## src/rtl/mmio_pkg.sv

```systemverilog
// Shared register offsets, bit positions and decode struct for the MMIO UART controller.
package mmio_pkg;

  localparam logic [7:0] OFS_CTRL    = 8'h00;
  localparam logic [7:0] OFS_RX_DATA = 8'h04;
  localparam logic [7:0] OFS_TX_DATA = 8'h08;
  localparam logic [7:0] OFS_STATUS  = 8'h0C;
  localparam logic [7:0] OFS_CYCLE   = 8'h10;
  localparam logic [7:0] OFS_INSTR   = 8'h14;
  localparam logic [7:0] OFS_CNT_CLR = 8'h18;
  localparam logic [7:0] OFS_STK_CLR = 8'h1C;
  localparam logic [7:0] OFS_IE      = 8'h20;

  localparam int unsigned CTRL_TX_NOTFULL  = 0;
  localparam int unsigned CTRL_RX_NONEMPTY = 1;
  localparam int unsigned IE_RX            = 0;
  localparam int unsigned IE_TX            = 1;

  typedef struct packed {
    logic rx_pop;
    logic tx_push;
    logic cnt_clr;
    logic stk_clr;
  } mmio_dec_t;

endpackage

```

## src/rtl/mmio_sync_fifo.sv

```systemverilog
// First-word-fall-through synchronous FIFO with occupancy count; push ignored when full,
// pop ignored when empty.
module mmio_sync_fifo #(
  parameter int unsigned W     = 8,
  parameter int unsigned DEPTH = 8
) (
  input  logic                     clk,
  input  logic                     rst,
  input  logic                     push,
  input  logic [W-1:0]             wdata,
  input  logic                     pop,
  output logic [W-1:0]             rdata,
  output logic                     full,
  output logic                     empty,
  output logic [$clog2(DEPTH):0]   count
);

  localparam int unsigned AW = $clog2(DEPTH);

  logic [W-1:0]  mem_q [DEPTH];
  logic [AW-1:0] wr_ptr_q, rd_ptr_q;
  logic [AW:0]   count_q;
  logic          do_push, do_pop;

  // Full is judged on the registered state, so a same-cycle pop never makes room.
  assign do_push = push & ~full;
  assign do_pop  = pop & ~empty;

  always_ff @(posedge clk) begin
    if (rst) begin
      wr_ptr_q <= '0;
      rd_ptr_q <= '0;
      count_q  <= '0;
    end else begin
      if (do_push) wr_ptr_q <= wr_ptr_q + 1'b1;
      if (do_pop)  rd_ptr_q <= rd_ptr_q + 1'b1;
      case ({do_push, do_pop})
        2'b10:   count_q <= count_q + 1'b1;
        2'b01:   count_q <= count_q - 1'b1;
        default: ;
      endcase
    end
  end

  always_ff @(posedge clk) begin
    if (do_push) mem_q[wr_ptr_q] <= wdata;
  end

  assign rdata = mem_q[rd_ptr_q];
  assign full  = (count_q == (AW+1)'(DEPTH));
  assign empty = (count_q == '0);
  assign count = count_q;

endmodule

```

## src/rtl/mmio_uart_ctrl.sv

```systemverilog
// Buffered UART MMIO block with cycle/instret counters and registered load data.
// Define MMIO_IRQ_EN to add the interrupt-enable register at 0x20 and the irq output.
module mmio_uart_ctrl
  import mmio_pkg::*;
#(
  parameter int unsigned DATA_W   = 8,
  parameter int unsigned TX_DEPTH = 8,
  parameter int unsigned RX_DEPTH = 8,
  parameter int unsigned CNT_W    = 32
) (
  input  logic              clk,
  input  logic              rst,
  input  logic              cpu_sel,
  input  logic [7:0]        cpu_addr,
  input  logic              cpu_we,
  input  logic              cpu_re,
  input  logic [31:0]       cpu_wdata,
  output logic [31:0]       cpu_rdata,
  input  logic              inst_retire,
  output logic [DATA_W-1:0] uart_tx_data,
  output logic              uart_tx_valid,
  input  logic              uart_tx_ready,
  input  logic [DATA_W-1:0] uart_rx_data,
  input  logic              uart_rx_valid,
`ifdef MMIO_IRQ_EN
  output logic              irq,
`endif
  output logic              uart_rx_ready
);

  localparam int unsigned TX_CW = $clog2(TX_DEPTH) + 1;
  localparam int unsigned RX_CW = $clog2(RX_DEPTH) + 1;

  logic              ld, st;
  mmio_dec_t         dec;
  logic              tx_full, tx_empty, rx_full, rx_empty;
  logic [TX_CW-1:0]  tx_count;
  logic [RX_CW-1:0]  rx_count;
  logic [DATA_W-1:0] rx_head;
  logic [CNT_W-1:0]  cyc_q, inst_q;
  logic              tx_ovf_q, rx_unf_q, tx_ovf_d, rx_unf_d;
  logic [31:0]       rd_val;
  logic              unused_wdata;

  assign ld = cpu_sel & cpu_re;
  assign st = cpu_sel & cpu_we;

  always_comb begin
    dec         = '0;
    dec.rx_pop  = ld && (cpu_addr == OFS_RX_DATA);
    dec.tx_push = st && (cpu_addr == OFS_TX_DATA);
    dec.cnt_clr = st && (cpu_addr == OFS_CNT_CLR);
    dec.stk_clr = st && (cpu_addr == OFS_STK_CLR);
  end

  mmio_sync_fifo #(.W(DATA_W), .DEPTH(TX_DEPTH)) u_tx_fifo (
    .clk   (clk),
    .rst   (rst),
    .push  (dec.tx_push),
    .wdata (cpu_wdata[DATA_W-1:0]),
    .pop   (uart_tx_ready),
    .rdata (uart_tx_data),
    .full  (tx_full),
    .empty (tx_empty),
    .count (tx_count)
  );

  mmio_sync_fifo #(.W(DATA_W), .DEPTH(RX_DEPTH)) u_rx_fifo (
    .clk   (clk),
    .rst   (rst),
    .push  (uart_rx_valid),
    .wdata (uart_rx_data),
    .pop   (dec.rx_pop),
    .rdata (rx_head),
    .full  (rx_full),
    .empty (rx_empty),
    .count (rx_count)
  );

  assign uart_tx_valid = ~tx_empty;
  assign uart_rx_ready = ~rx_full;

  // A new event in the same cycle as the clear store leaves the flag set.
  assign tx_ovf_d = (tx_ovf_q & ~dec.stk_clr) | (dec.tx_push & tx_full);
  assign rx_unf_d = (rx_unf_q & ~dec.stk_clr) | (dec.rx_pop & rx_empty);

  always_ff @(posedge clk) begin
    if (rst) begin
      cyc_q    <= '0;
      inst_q   <= '0;
      tx_ovf_q <= 1'b0;
      rx_unf_q <= 1'b0;
    end else begin
      tx_ovf_q <= tx_ovf_d;
      rx_unf_q <= rx_unf_d;
      if (dec.cnt_clr) begin
        cyc_q  <= '0;
        inst_q <= '0;
      end else begin
        cyc_q <= cyc_q + 1'b1;
        if (inst_retire) inst_q <= inst_q + 1'b1;
      end
    end
  end

`ifdef MMIO_IRQ_EN
  logic [1:0] ie_q;

  always_ff @(posedge clk) begin
    if (rst) begin
      ie_q <= '0;
      irq  <= 1'b0;
    end else begin
      if (st && (cpu_addr == OFS_IE)) ie_q <= cpu_wdata[1:0];
      irq <= (ie_q[IE_RX] & ~rx_empty) | (ie_q[IE_TX] & tx_empty);
    end
  end
`endif

  always_comb begin
    rd_val = '0;
    case (cpu_addr)
      OFS_CTRL: begin
        rd_val[CTRL_RX_NONEMPTY] = ~rx_empty;
        rd_val[CTRL_TX_NOTFULL]  = ~tx_full;
      end
      OFS_RX_DATA: if (!rx_empty) rd_val = 32'(rx_head);
      OFS_STATUS:  rd_val = {16'(tx_count), 14'(rx_count), tx_ovf_q, rx_unf_q};
      OFS_CYCLE:   rd_val = 32'(cyc_q);
      OFS_INSTR:   rd_val = 32'(inst_q);
`ifdef MMIO_IRQ_EN
      OFS_IE:      rd_val = 32'(ie_q);
`endif
      default: ;
    endcase
  end

  always_ff @(posedge clk) begin
    if (rst)     cpu_rdata <= '0;
    else if (ld) cpu_rdata <= rd_val;
  end

  assign unused_wdata = ^cpu_wdata;

endmodule

```

## config.mk

```make
export PLATFORM = asap7
export DESIGN_NAME = mmio_uart_ctrl
export DESIGN_NICKNAME = d
export VERILOG_FILES = /design/src/rtl/mmio_pkg.sv /design/src/rtl/mmio_sync_fifo.sv /design/src/rtl/mmio_uart_ctrl.sv
export SDC_FILE = /design/constraint.sdc
export NUM_CORES = 1
export LEC_CHECK = 0
export ABC_AREA = 1
export CAP_MARGIN = 20
export CORE_MARGIN = 1
export CORE_UTILIZATION = 49
export CORNER = WC
export CTS_CLUSTER_DIAMETER = 10
export CTS_CLUSTER_SIZE = 8
export DETAILED_ROUTE_END_ITERATION = 16
export DONT_BUFFER_PORTS = 1
export PLACE_DENSITY = 0.71
export SETUP_SLACK_MARGIN = 40.0
export SYNTH_ARGS = -nofsm -noshare
export SYNTH_HDL_FRONTEND = slang
export SYNTH_SLANG_ARGS = --single-unit
```

## constraint.sdc

```tcl
# times in ps, capacitances in fF
create_clock -name clk -period 650 [get_ports clk]
set_input_delay 32.5 -clock clk [delete_from_list [all_inputs] [get_ports clk]]
set_output_delay 32.5 -clock clk [all_outputs]
set_load 2 [all_outputs]
```

Yosys cells after proc, flatten, opt, wreduce, memory -nomap -nowiden
Memory sizes are Yosys's and may differ from the RTL's. A register that Yosys moved wholly into a read port is not among the register bits.
Index checks and enable logic that the tools add are counted.

operators by class
  add/subtract/negate cells = 10
  equality and inequality tests = 13
  mux-type cells = 13
  bitwise gates (word level) = 17
  reductions and logical operators = 10

operator list
  cell                                                                   count
  30-bit one-hot mux with 4 select lines                                 1
  32-bit by 1-bit adder with 32-bit output, second input constant        2
  8-bit by 5-bit equality test with 1-bit output, second input constant  4
  8-bit by 4-bit equality test with 1-bit output, second input constant  2
  4-bit one-hot mux with 2 select lines                                  2
  3-bit by 1-bit adder with 3-bit output, second input constant          4
  3-bit two-way mux                                                      4
  1-bit AND                                                              10
  2-bit one-hot mux with 5 select lines                                  1
  4-bit by 1-bit adder with 4-bit output, second input constant          2
  4-bit equality test, second input constant                             2
  8-bit by 3-bit equality test with 1-bit output, second input constant  1
  4-bit zero test                                                        2
  8-bit zero test                                                        1
  8-bit two-way mux                                                      1
  4-bit by 1-bit subtractor with 4-bit output, second input constant     2
  1-bit inverter                                                         5
  2-bit by 1-bit equality test with 1-bit output, second input constant  2
  2-bit equality test, second input constant                             2
  1-bit logical AND                                                      4
  1-bit two-way mux                                                      4
  2-bit nonzero test                                                     2
  1-bit OR                                                               2
  2-bit OR reduction                                                     1

word-level totals
  register bits = 118
  RAM bits = 128
  logic and storage cells = 76
  memories kept = 2

memory list
  name             words  bits a word  read ports  clocked after Yosys merged registers in  wr ports  RTL line              source
  u_rx_fifo.mem_q  8      8            1           1                                        1         mmio_sync_fifo.sv:20  logic [W-1:0] mem_q [DEPTH];
  u_tx_fifo.mem_q  8      8            1           1                                        1         mmio_sync_fifo.sv:20

Logic depth before layout (Yosys ltp)
Gate-level depths: netlist of run 1.

  depth after elaboration = 5
  gate-level depth with buffers = 13
  depth with buffers taken out = 12

Modules after synthesis
Synthesis of run 1 repeated with hierarchy kept, for this count alone.

second synthesis, totals
  cell total of the unflattened synthesis = 1484
  area total of the unflattened synthesis = 188.796 um^2

modules (own cells, without submodules)
  module                       instances  cells each  area each (um^2)  seq. area each (um^2)
  mmio_uart_ctrl               1          705         85.074            28.577
  mmio_sync_fifo at u_tx_fifo  1          391         51.919            22.453
  mmio_sync_fifo at u_rx_fifo  1          388         51.803            22.453

Least setup slack after synthesis of run 1
No wires, ideal clock.

  path kind = reg-to-reg
  start = register u_tx_fifo.count_q[1] (netlist: u_tx_fifo.count[1])
  end = register u_tx_fifo.count_q[2] (netlist: u_tx_fifo.count[2])
  arrival = 446.6 ps
  required time = 620.0 ps
  setup slack = 173.4 ps
  stages on the path, launching flop included = 13
  path buffers = 1
  cells stage by stage = DFFHQNx1 > AND3x1 > NAND2x1 > NAND2x2 > BUFx6f > NAND2x1 > INVx1 > FAx1 > INVx1 > AOI21x1 > NOR2x1 > AND2x2 > NOR2x1

on the way
  longest elaborated chain between the ends = 5
  elaborated cells between the ends (all ways) = 12

RTL lines
  what                                                                                          RTL line                                    source
  start, declared                                                                               mmio_sync_fifo.sv:22                        logic [AW:0] count_q;
  start signal, assigned                                                                        mmio_sync_fifo.sv:38                        2'b10: count_q <= count_q + 1'b1;
  start signal, assigned                                                                        mmio_sync_fifo.sv:39                        2'b01: count_q <= count_q - 1'b1;
  4-bit equality test / 4-bit zero test (equally long branches)                                 mmio_sync_fifo.sv:50, mmio_sync_fifo.sv:51
  1-bit inverter (on tied branches)                                                             mmio_sync_fifo.sv:26, mmio_sync_fifo.sv:27
  1-bit AND (on tied branches)                                                                  mmio_sync_fifo.sv:26, mmio_sync_fifo.sv:27
  2-bit by 1-bit equality test with 1-bit output / 2-bit equality test (equally long branches)  mmio_sync_fifo.sv:37                        case ({do_push, do_pop})
  4-bit one-hot mux with 2 select lines / 2-bit nonzero test (equally long branches)            -

Parallel ways exist; a longest one is shown, timed or not.
A chain may end at the register's enable or synchronous reset.

Final worst setup path of run 1
  start = register u_rx_fifo.count_q[2] (netlist: u_rx_fifo.count[2])
  end = memory u_rx_fifo.mem_q[7][3]

on the way
  longest elaborated chain between the ends = 5

RTL lines
  what                                     RTL line              source
  start, declared                          mmio_sync_fifo.sv:22
  start signal, assigned                   mmio_sync_fifo.sv:38
  start signal, assigned                   mmio_sync_fifo.sv:39
  4-bit equality test                      mmio_sync_fifo.sv:50  assign full = (count_q == (AW+1)'(DEPTH));
  1-bit inverter                           -
  via uart_rx_ready                        mmio_uart_ctrl.sv:28  output logic uart_rx_ready
  1-bit AND                                mmio_sync_fifo.sv:26  assign do_push = push & ~full;
  1-bit two-way mux                        mmio_sync_fifo.sv:46  if (do_push) mem_q[wr_ptr_q] <= wdata;
  1-bit two-way mux (not written as such)  mmio_sync_fifo.sv:46
  end, declared                            mmio_sync_fifo.sv:20

The timed path passes the listed nets, and every way through them passes these cells.

==> results.txt, run 1 <==
----------------------------------------------------
[Route]
  M2 layer wirelength in the final routing ... 1.41 mm
  WL M3 ... 1.68 mm
  Via/cell ratio ... 7.20
  Average wire per standard cell ... 2.02 microns
  First-pass iteration count of the detailed router ... 4
  Vias after detailed routing ... 12321
  M4 wire length ... 283 microns
  Post-Route WL ... 3.45 mm
  Uppermost metal layer occupied by signal nets ... M5
  Post-route DRC violation count ... 0
  Post-detailed-route count of antenna-violating nets ... 0
  Initial DRC count ... 138

[Power and ir drop]
  Switching component of the power ... 0.211 mW
  Clock power frac ... 32.1%
  PwrDens ... 4280 nW/um^2
  Worst supply voltage drop on vdd ... 1.35 mV
  Logic gate share of total power ... 17.3%
  Sequential share of power ... 50.5%
  Internal Pwr Total ... 0.629 mW
  Leakage power total ... 2450 nW
  Net switching share of the total power ... 25.1%

[Global route]
  Overall overflow remaining after global route ... 0
  Via count of the first global-routing pass ... 11346
  Largest net degree at the start of global routing ... 47
  Overall fraction of global-route tracks in use ... 9.09%
  Global-route wire length before repair ... 5.50 mm

[Synth]
  Share of the synthesized area in the top cell type ... 39.9%
  Dominant cell type by area after synthesis ... DFFHQNx1
  Main synth FF type ... DFFHQNx1
  Most frequent cell after synthesis ... DFFHQNx1
  Number of synthesized register bits ... 252
  Number of instances in the synthesized netlist ... 1456
  Register area share after synthesis ... 39.9%
  Most frequent cells after synthesis ... 252 x DFFHQNx1, 195 x AO21x1, 193 x INVx1
  Share of flip-flops with an asynchronous set or reset ... 0%
  Largest cells by area after synthesis ... DFFHQNx1 40%, AO21x1 9.3%, NOR2x1 7.3%, OA21x2 5.9%, NAND2x1 5.5%
  Unique cell type count in the Yosys netlist ... 39
  Netlist area before placement ... 184 sq um
  Synthesized area divided by synthesized cell count ... 0.127 sq um
  Synth warnings ... 1
  Syn_nets ... 1514

[STA]
  Slew at the pin closest to its max-slew limit ... 255 ps
  Final-report hold violation count ... 0
  Max Transition Viols Final ... 0
  Highest attainable clock frequency ... 1750 MHz
  Setup violations, final ... 0
  Post-Route Setup TNS ... 0 ps
  Period utilization ... 87.8%
  Fin crit period ... 571 ps
  Final setup skew ... 9.18 ps
  Setup repair after global routing missed its margin ... false
  Slew margin rel. ... 20.4%

[Critical path]
  Top fanout value on the critical path ... 17
  Setup Crit Path Kind ... register to register
  Required @ worst endpoint ... 777 ps
  CP Buf/Inv Count ... 2
  Top cell family by delay on the critical path ... simple AND/OR/NAND/NOR gates
  Reg2Reg Launch Point ... u_rx_fifo.count[2]
  Worst-path cell chain ... AND3x4 > NAND2x2 > NAND2x2 > BUFx2 > NOR2x2 > AND3x1 > NOR2x1 > AO21x1 > BUFx2
  Worst-path cell with the longest stage delay ... AND3x1
  Endpoint arrival time on the critical path ... 698 ps
  Worst setup SP type ... register
  Max incr delay on CP ... 137 ps
  Critical Path Start ... u_rx_fifo.count[2]
  Type of element capturing the critical path ... register

[CTS]
  Buffer levels on the longest clock path ... 3
  Total clock buffers created by CTS ... 37
  Post-cts gate resize count ... 0
  Deepest level of the CTS H-tree ... 2
  Clock Sink Count ... 252
  Number of setup buffers added after CTS ... 0
  Post-CTS Hold Buffers ... 124
  Clock transition time at the flip-flop clock pins of the worst setup and hold paths ... 20 ps
  Clock Latency Late Sink ... 136 ps
  Clock tree root driver cell ... BUFx4
  CTS tree ... built

[Floorplan]
  I/O Pins ... 98
  Number of rows in the core area ... 71
  Floorplan die area ... 458 sq um
  Die width ... 21.4 microns
  Effective utilization at floorplan ... 49.7%
  Placeable Area ... 371 sq um
  Height of the die ... 21.4 microns

[Place]
  Placed wire-length estimate after detailed placement ... 2.28 mm
  Placed cells ... 1545
  Port Buffer Count ... 0
  Routability congestion estimate from global placement ... 0.550

[Run status]
  Outcome ... complete, no violations

[Cells and area]
  Net count reported at finish ... 1625
  Fraction of layout cells with a size suffix above 1 ... 24.0%
  Final instance count without filler cells ... 1711
  Area growth from synthesis to layout ... 6.90%
  Diode insertion count for antenna repair ... 0

[Flow run]
  Max-cap violations ... 0

[Worst hold path]
  HP Start ... cpu_addr[6]
  Worst Hold Class ... input pin to register

----------------------------------------------------
-- metal layers --
layer,up-vias,GRT usage (%)
M2,6657,21.5
M7,-,0
M1,4995,-
M5,0,1.66
M3,578,18.7
M4,91,2.21
M6,0,0
-- metrics by stage --
step / setup WS (ps) / total power [mW] / cell area, sq um / hold WS, ps / utilization [%]
final: 79.3 / 0.843 / 197 / 11.7 / 53.2
after global routing: 55.4 / 0.869 / 197 / 1.19 / 53.2
after CTS: 82.0 / 0.846 / 197 / 3.37 / 53.1
after detailed placement: 142 / 0.567 / 181 / 34.2 / 48.9
after global placement: 143 / 0.566 / 181 / 34.0 / 48.9
after floorplan: 173 / 0.559 / 184 / 41.7 / -
-- flip-flops by register name, indices dropped and copies added, names as in the netlist, named ones only --
| name | flops |
|---|---|
| cpu_rdata | 32 |
| cyc_q | 32 |
| inst_q | 32 |
| rx_unf_q | 1 |
| tx_ovf_q | 1 |
| u_rx_fifo.count | 4 |
| u_rx_fifo.mem_q | 64 |
| u_rx_fifo.rd_ptr_q | 3 |
| u_rx_fifo.wr_ptr_q | 3 |
| u_tx_fifo.count | 4 |
| u_tx_fifo.mem_q | 64 |
| u_tx_fifo.rd_ptr_q | 3 |
| u_tx_fifo.wr_ptr_q | 3 |
-- path summary, 6_finish.rpt --
| kind | cells after the start | end | slack (ps) |
|---|---|---|---|
| worst min-delay path | 4 | cpu_rdata[18] | 12 |
| worst min register to register | 1 | u_tx_fifo.mem_q[2][6] | 78 |
| worst max-delay path | 9 | u_rx_fifo.mem_q[7][3] | 79 |
| worst max register to register | 9 | u_rx_fifo.mem_q[7][3] | 79 |
-- cells by family (layout without fill, tap and decap cells) --
family / count (synthesis) / in the layout / share of synthesized area [%]
compound gates: 472 / 472 / 26.4
simple gates: 456 / 456 / 23.7
buf+inv: 271 / 384 / 9.52
flops: 252 / 252 / 39.9
xor+xnor: 3 / 3 / 0.261
fa+ha+maj: 2 / 2 / 0.222
-- worst register-to-register path, stage by stage, from the launching register on --
cell	delay, ps
DFFHQNx1	108
AND3x4	68
NAND2x2	32
NAND2x2	27
BUFx2	45
NOR2x2	29
AND3x1	137
NOR2x1	46
AO21x1	40
BUFx2	30
-- power by group through the flow --
| stage | clock [mW] | combinational (mW) | sequential [mW] |
|---|---|---|---|
| 2_1_floorplan | 0 | 0.123 | 0.436 |
| 3_3_place_gp | 0 | 0.129 | 0.437 |
| 3_5_place_dp | 0 | 0.130 | 0.437 |
| 4_1_cts | 0.273 | 0.147 | 0.426 |
| 5_1_grt | 0.288 | 0.154 | 0.427 |
| 6_report | 0.271 | 0.146 | 0.426 |
-- cell usage in the layout (no fill, tap or decap), drive strengths merged, types with 2 or more instances in the layout --
cell	count
DFFHQN	252
AO21	202
INV	197
BUF	187
NOR2	159
NAND2	132
OA21	106
AND3	77
OAI21	70
AOI21	56
AND2	30
OR3	24
AO32	16
NAND3	14
OAI22	9
AND4	7
NOR3	6
OR4	5
AOI211	4
XOR2	3
OA22	3
AOI221	2
OA221	2
AND5	2
FA	2
-- final cells by class --
class / instances / area (sq um)
Clock buffer: 39 / 6.46
Clock inverter: 2 / 0.146
Sequential cell: 252 / 73.5
Timing Repair Buffer: 148 / 10.9
Inverter: 195 / 8.62
Tap cell: 142 / 4.14
Multi-Input combinational cell: 933 / 93.3
Fill cell: 1924 / 174
Note: power is estimated with default switching activity, not from simulation.
==> run 2, diff against run 1 <==
PLACE_DENSITY = 0.75   (was 0.71)
==> results.txt, run 2 (synthesis gave the netlist of run 1 again) <==
----------------------------------------------------
[Critical path]
  Worst-path cell chain ... AND3x4 > NAND2x2 > NAND2x2 > BUFx2 > NOR2x2 > AND3x1 > NOR2x1 > AO21x1 > BUFx2
  Type of element capturing the critical path ... register
  Required @ worst endpoint ... 775 ps
  Worst setup SP type ... register
  Worst-path cell with the longest stage delay ... AND3x1
  Reg2Reg Depth ... 9
  Top fanout value on the critical path ... 16
  Setup Crit Path Kind ... register to register
  Endpoint arrival time on the critical path ... 700 ps
  Max incr delay on CP ... 135 ps

[CTS]
  Post-cts gate resize count ... 0
  Total clock buffers created by CTS ... 37
  Clock tree root driver cell ... BUFx4
  Clock Sink Count ... 252
  CTS tree ... built
  Clock Latency Late Sink ... 134 ps
  Deepest level of the CTS H-tree ... 2
  Clock transition time at the flip-flop clock pins of the worst setup and hold paths ... 20 ps
  Post-CTS Hold Buffers ... 125
  Buffer levels on the longest clock path ... 3
  Number of setup buffers added after CTS ... 0

[Route]
  Vias after detailed routing ... 12407
  Initial DRC count ... 263
  Average wire per standard cell ... 2.04 microns
  First-pass iteration count of the detailed router ... 5
  Post-Route WL ... 3.49 mm
  Post-route DRC violation count ... 0
  Post-detailed-route count of antenna-violating nets ... 0
  Via/cell ratio ... 7.26

[STA]
  Setup repair after global routing missed its margin ... false
  Fin worst setup slack ... 74.4 ps
  Highest attainable clock frequency ... 1740 MHz
  Fin crit period ... 576 ps
  Slew at the pin closest to its max-slew limit ... 261 ps
  Max Transition Viols Final ... 0
  Setup violations, final ... 0
  Post-Route Setup TNS ... 0 ps
  Slew margin rel. ... 18.6%
  Final setup skew ... 8.65 ps
  Final-report hold violation count ... 0
  Period utilization ... 88.6%

[Run status]
  Outcome ... complete, no violations

[Place]
  Port Buffer Count ... 0
  Routability congestion estimate from global placement ... 0.559
  Area of placed instances ... 181 sq um
  Post-Place Worst Slack ... 138 ps
  Placed wire-length estimate after detailed placement ... 2.28 mm

[Power and ir drop]
  PwrDens ... 4240 nW/um^2
  Net switching share of the total power ... 25.2%
  Worst supply voltage drop on vdd ... 1.38 mV
  Leakage power total ... 2450 nW
  Total Power ... 0.834 mW
  Internal Pwr Total ... 0.621 mW
  Sequential share of power ... 51.2%
  Logic gate share of total power ... 17.6%
  Switching component of the power ... 0.210 mW
  Clock power frac ... 31.2%

[Global route]
  Largest net degree at the start of global routing ... 47
  Global-route wire length before repair ... 5.61 mm
  Overall overflow remaining after global route ... 0
  Via count of the first global-routing pass ... 11572
  Overall fraction of global-route tracks in use ... 9.28%

[Floorplan]
  Placeable Area ... 371 sq um
  Height of the die ... 21.4 microns
  Effective utilization at floorplan ... 49.7%
  Number of rows in the core area ... 71
  I/O Pins ... 98
  Floorplan die area ... 458 sq um
  Die width ... 21.4 microns

[Cells and area]
  Largest registers in the final layout ... u_rx_fifo.mem_q: 64 flops, u_tx_fifo.mem_q: 64 flops
  Commonest cells after routing, fill and taps aside ... 252 x DFFHQNx1, 195 x AO21x1, 190 x INVx1
  Diode insertion count for antenna repair ... 0
  Most frequent standard cell in the layout excluding fill and tap cells ... DFFHQNx1
  Combined area of the multi-input logic cells ... 93.3 sq um
  Net count reported at finish ... 1626
  Layout Cell Area excl Fill ... 197 sq um
  FILL cells ... 1759
  Fraction of layout cells with a size suffix above 1 ... 23.9%
  Sequential cell area in the final layout ... 73.5 sq um
  Area growth from synthesis to layout ... 6.72%

[Worst hold path]
  Worst Hold Class ... input pin to register
  Depth of the worst hold-timing path ... 3

[Flow run]
  Max-cap violations ... 0

----------------------------------------------------
run 2: cell count changes in the layout (fill, tap and decap cells not counted), sizes merged:
| cell | before | now |
|---|---|---|
| BUF | 187 | 186 |
| INV | 197 | 196 |
run 2: area by class of cell:
class / instances / area share, %
Timing Repair Buffer: 149 / 5.58
Clock buffer: 37 / 3.11
Sequential cell: 252 / 37.4
Multi-Input combinational cell: 933 / 47.4
Clock inverter: 1 / 0.0371
Tap cell: 142 / 2.11
Inverter: 195 / 4.38
run 2: stage by stage:
| stage | utilization, % | instances | hold slack, ps |
|---|---|---|---|
| after detailed placement | 48.9 | 1545 | 34.2 |
| after floorplan | - | 1456 | 41.7 |
| after CTS | 53.0 | 1708 | 0.857 |
| after global placement | 48.9 | 1545 | 35.2 |
| final | 53.1 | 1709 | 7.61 |
| after global routing | 53.1 | 1709 | 0.463 |
run 2: final timing paths:
path / to / start / slack, ps
hold reg to reg: u_tx_fifo.mem_q[1][1] / u_tx_fifo.mem_q[1][1] / 77
setup reg to reg: u_rx_fifo.mem_q[3][3] / u_rx_fifo.count[2] / 74
hold / removal: cpu_rdata[14] / cpu_re / 8
setup / recovery: u_rx_fifo.mem_q[3][3] / u_rx_fifo.count[2] / 74
run 2: power by group through the flow:
stage | clock, mW | combinational [mW] | sequential [mW]
floorplan | 0 | 0.123 | 0.436
global placement | 0 | 0.128 | 0.437
detailed placement | 0 | 0.130 | 0.437
CTS | 0.263 | 0.146 | 0.426
global route | 0.276 | 0.155 | 0.428
finish | 0.260 | 0.147 | 0.427
run 2: critical path, delay by kind of cell, from the launching register on:
kind            cells  cell delay (ps)
flops               1              111
simple gates        6              336
compound gates      1               40
buf+inv             2               75
run 2: routing by layer:
layer / GRT usage, % / vias to the layer above / wire [microns]
M4: 2.26 / 97 / 319
M5: 1.99 / 2 / 102
M1: - / 4994 / -
M2: 21.7 / 6683 / 1390
M7: 0 / - / 0
M6: 0 / 0 / 0
M3: 19.1 / 631 / 1690
==> run 3, diff against run 2 <==
--- a/config.mk
+++ b/config.mk
@@ -9,2 +9,4 @@
 export CAP_MARGIN = 20
+export CELL_PAD_IN_SITES_DETAIL_PLACEMENT = 1
+export CELL_PAD_IN_SITES_GLOBAL_PLACEMENT = 1
 export CORE_MARGIN = 1
@@ -16,3 +18,3 @@
 export DONT_BUFFER_PORTS = 1
-export PLACE_DENSITY = 0.75
+export PLACE_DENSITY_LB_ADDON = 0.1
 export SETUP_SLACK_MARGIN = 40.0
==> constraint.sdc (replaced) <==
# times in ps, capacitances in fF
create_clock -name clk -period 650 [get_ports clk]
set_input_delay 0 -clock clk [delete_from_list [all_inputs] [get_ports clk]]
set_output_delay 0 -clock clk [all_outputs]
set_load 2 [all_outputs]
==> results.txt, run 3 (synthesis gave the netlist of run 1 again) <==
----------------------------------------------------
[Run status]
  Outcome ... complete, no violations

[Global route]
  Fraction of M2 tracks used by global routing ... 24.0%
  M4 Resource Use GR ... 2.21%
  M3 Track Usage GR ... 21.8%
  Overall fraction of global-route tracks in use ... 10.4%
  Via count of the first global-routing pass ... 12391
  Most utilized layer in the global route result ... M2
  Largest net degree at the start of global routing ... 47
  Global-route wire length before repair ... 6.20 mm
  Overall overflow remaining after global route ... 0

[Cells and area]
  Net count reported at finish ... 1676
  Largest registers in the final layout ... u_rx_fifo.mem_q: 64 flops, u_tx_fifo.mem_q: 64 flops
  Commonest cells after routing, fill and taps aside ... 252 x DFFHQNx1, 197 x BUFx2, 195 x AO21x1
  Most frequent standard cell in the layout excluding fill and tap cells ... DFFHQNx1
  Fraction of layout cells with a size suffix above 1 ... 26.4%
  Diode insertion count for antenna repair ... 0
  Area growth from synthesis to layout ... 8.91%

[CTS]
  Clock tree root driver cell ... BUFx4
  Post-cts gate resize count ... 0
  CTS tree ... built
  Clock Sink Count ... 252
  Clock transition time at the flip-flop clock pins of the worst setup and hold paths ... 20 ps
  Deepest level of the CTS H-tree ... 2
  Total clock buffers created by CTS ... 37
  Clock Latency Late Sink ... 141 ps
  Buffer levels on the longest clock path ... 3

[Critical path]
  Crit path top cell by count ... NAND2x2
  Endpoint arrival time on the critical path ... 675 ps
  Setup Crit Path Kind ... register to register
  Worst-path cell with the longest stage delay ... AND3x1
  Worst setup SP type ... register
  Top cell family by delay on the critical path ... simple AND/OR/NAND/NOR gates
  Type of element capturing the critical path ... register
  CP Buf/Inv Count ... 1
  Max incr delay on CP ... 128 ps
  Worst-path cell chain ... AND3x4 > NAND2x2 > NAND2x2 > NOR2x2 > AND3x1 > NOR2x1 > AO21x1 > BUFx2
  Required @ worst endpoint ... 780 ps
  Top fanout value on the critical path ... 16

[Route]
  Via/cell ratio ... 7.26
  Average wire per standard cell ... 2.21 microns
  Post-detailed-route count of antenna-violating nets ... 0
  First-pass iteration count of the detailed router ... 3
  Vias after detailed routing ... 12797
  Initial DRC count ... 204
  Post-route DRC violation count ... 0
  Post-Route WL ... 3.89 mm

[STA]
  Highest attainable clock frequency ... 1840 MHz
  Period utilization ... 83.7%
  Final setup skew ... 9.61 ps
  Final-report hold violation count ... 0
  Max Transition Viols Final ... 0
  Setup violations, final ... 0
  Fin crit period ... 544 ps
  Slew margin rel. ... 27.9%
  Post-Route Setup TNS ... 0 ps
  Setup repair after global routing missed its margin ... false
  Slew at the pin closest to its max-slew limit ... 231 ps

[Place]
  Placed wire-length estimate after detailed placement ... 2.49 mm
  Routability congestion estimate from global placement ... 0.554
  Port Buffer Count ... 0

[Floorplan]
  I/O Pins ... 98
  Die width ... 21.4 microns
  Effective utilization at floorplan ... 49.7%
  Placeable Area ... 371 sq um
  Number of rows in the core area ... 71
  Height of the die ... 21.4 microns
  Floorplan die area ... 458 sq um

[Power and ir drop]
  PwrDens ... 4250 nW/um^2
  Leakage power total ... 2510 nW
  Worst supply voltage drop on vdd ... 1.41 mV
  Total Power ... 0.852 mW

[Worst hold path]
  Worst Hold Class ... input pin to register

[Flow run]
  Max-cap violations ... 0

----------------------------------------------------
run 3: path summary, 6_finish.rpt:
path                                             from                    end  slack, ps  depth (start not counted)
worst max-delay path               u_rx_fifo.count[2]  u_rx_fifo.mem_q[1][4]        106                          8
worst min-delay path                      cpu_addr[0]           cpu_rdata[1]          8                          8
worst max register to register     u_rx_fifo.count[2]  u_rx_fifo.mem_q[1][4]        106                          8
worst min register to register  u_tx_fifo.mem_q[1][5]  u_tx_fifo.mem_q[1][5]         78                          1
run 3: repair_timing:
item	in CTS	in global routing
hold buffers	178	1
setup buffers	0	0
hold endpoints to repair	245	1
run 3: routing by layer:
layer / wire length (microns) / part of all wire (%)
M2: 1610 / 41
M3: 1940 / 50
M7: 0 / 0
M5: 106 / 2.7
M4: 243 / 6.2
M6: 0 / 0
run 3: cell type report:
class / instances / area, sq um
fill: 2618 / 170
multi-input combinational: 933 / 93.3
sequential: 252 / 73.5
timing repair buffer: 199 / 14.6
inverter: 195 / 8.62
clock buffer: 39 / 6.46
tap: 142 / 4.14
clock inverter: 2 / 0.146
run 3: per-stage QoR:
stage	instances	hold slack [ps]	area, sq um	utilization [%]	setup WS, ps
2_1_floorplan	1456	9.22	184	-	173
4_1_cts	1761	0.205	201	54.1	113
6_report	1762	7.94	201	54.2	106
3_3_place_gp	1542	-2.71	181	48.9	139
5_1_grt	1762	0.251	201	54.2	86.5
3_5_place_dp	1542	-2.23	181	48.9	138
run 3: worst min-delay path, stage by stage:
cell and delay [ps]:
NOR2x1 14, AND3x1 26, BUFx2 33, AND2x2 35, OAI21x1 11, NOR2x1 13
OAI21x1 20, AOI21x1 15
run 3: power by group:
part           switching, mW  internal [mW]
combinational         0.0756         0.0757
clock                  0.123          0.149
sequential            0.0182          0.407
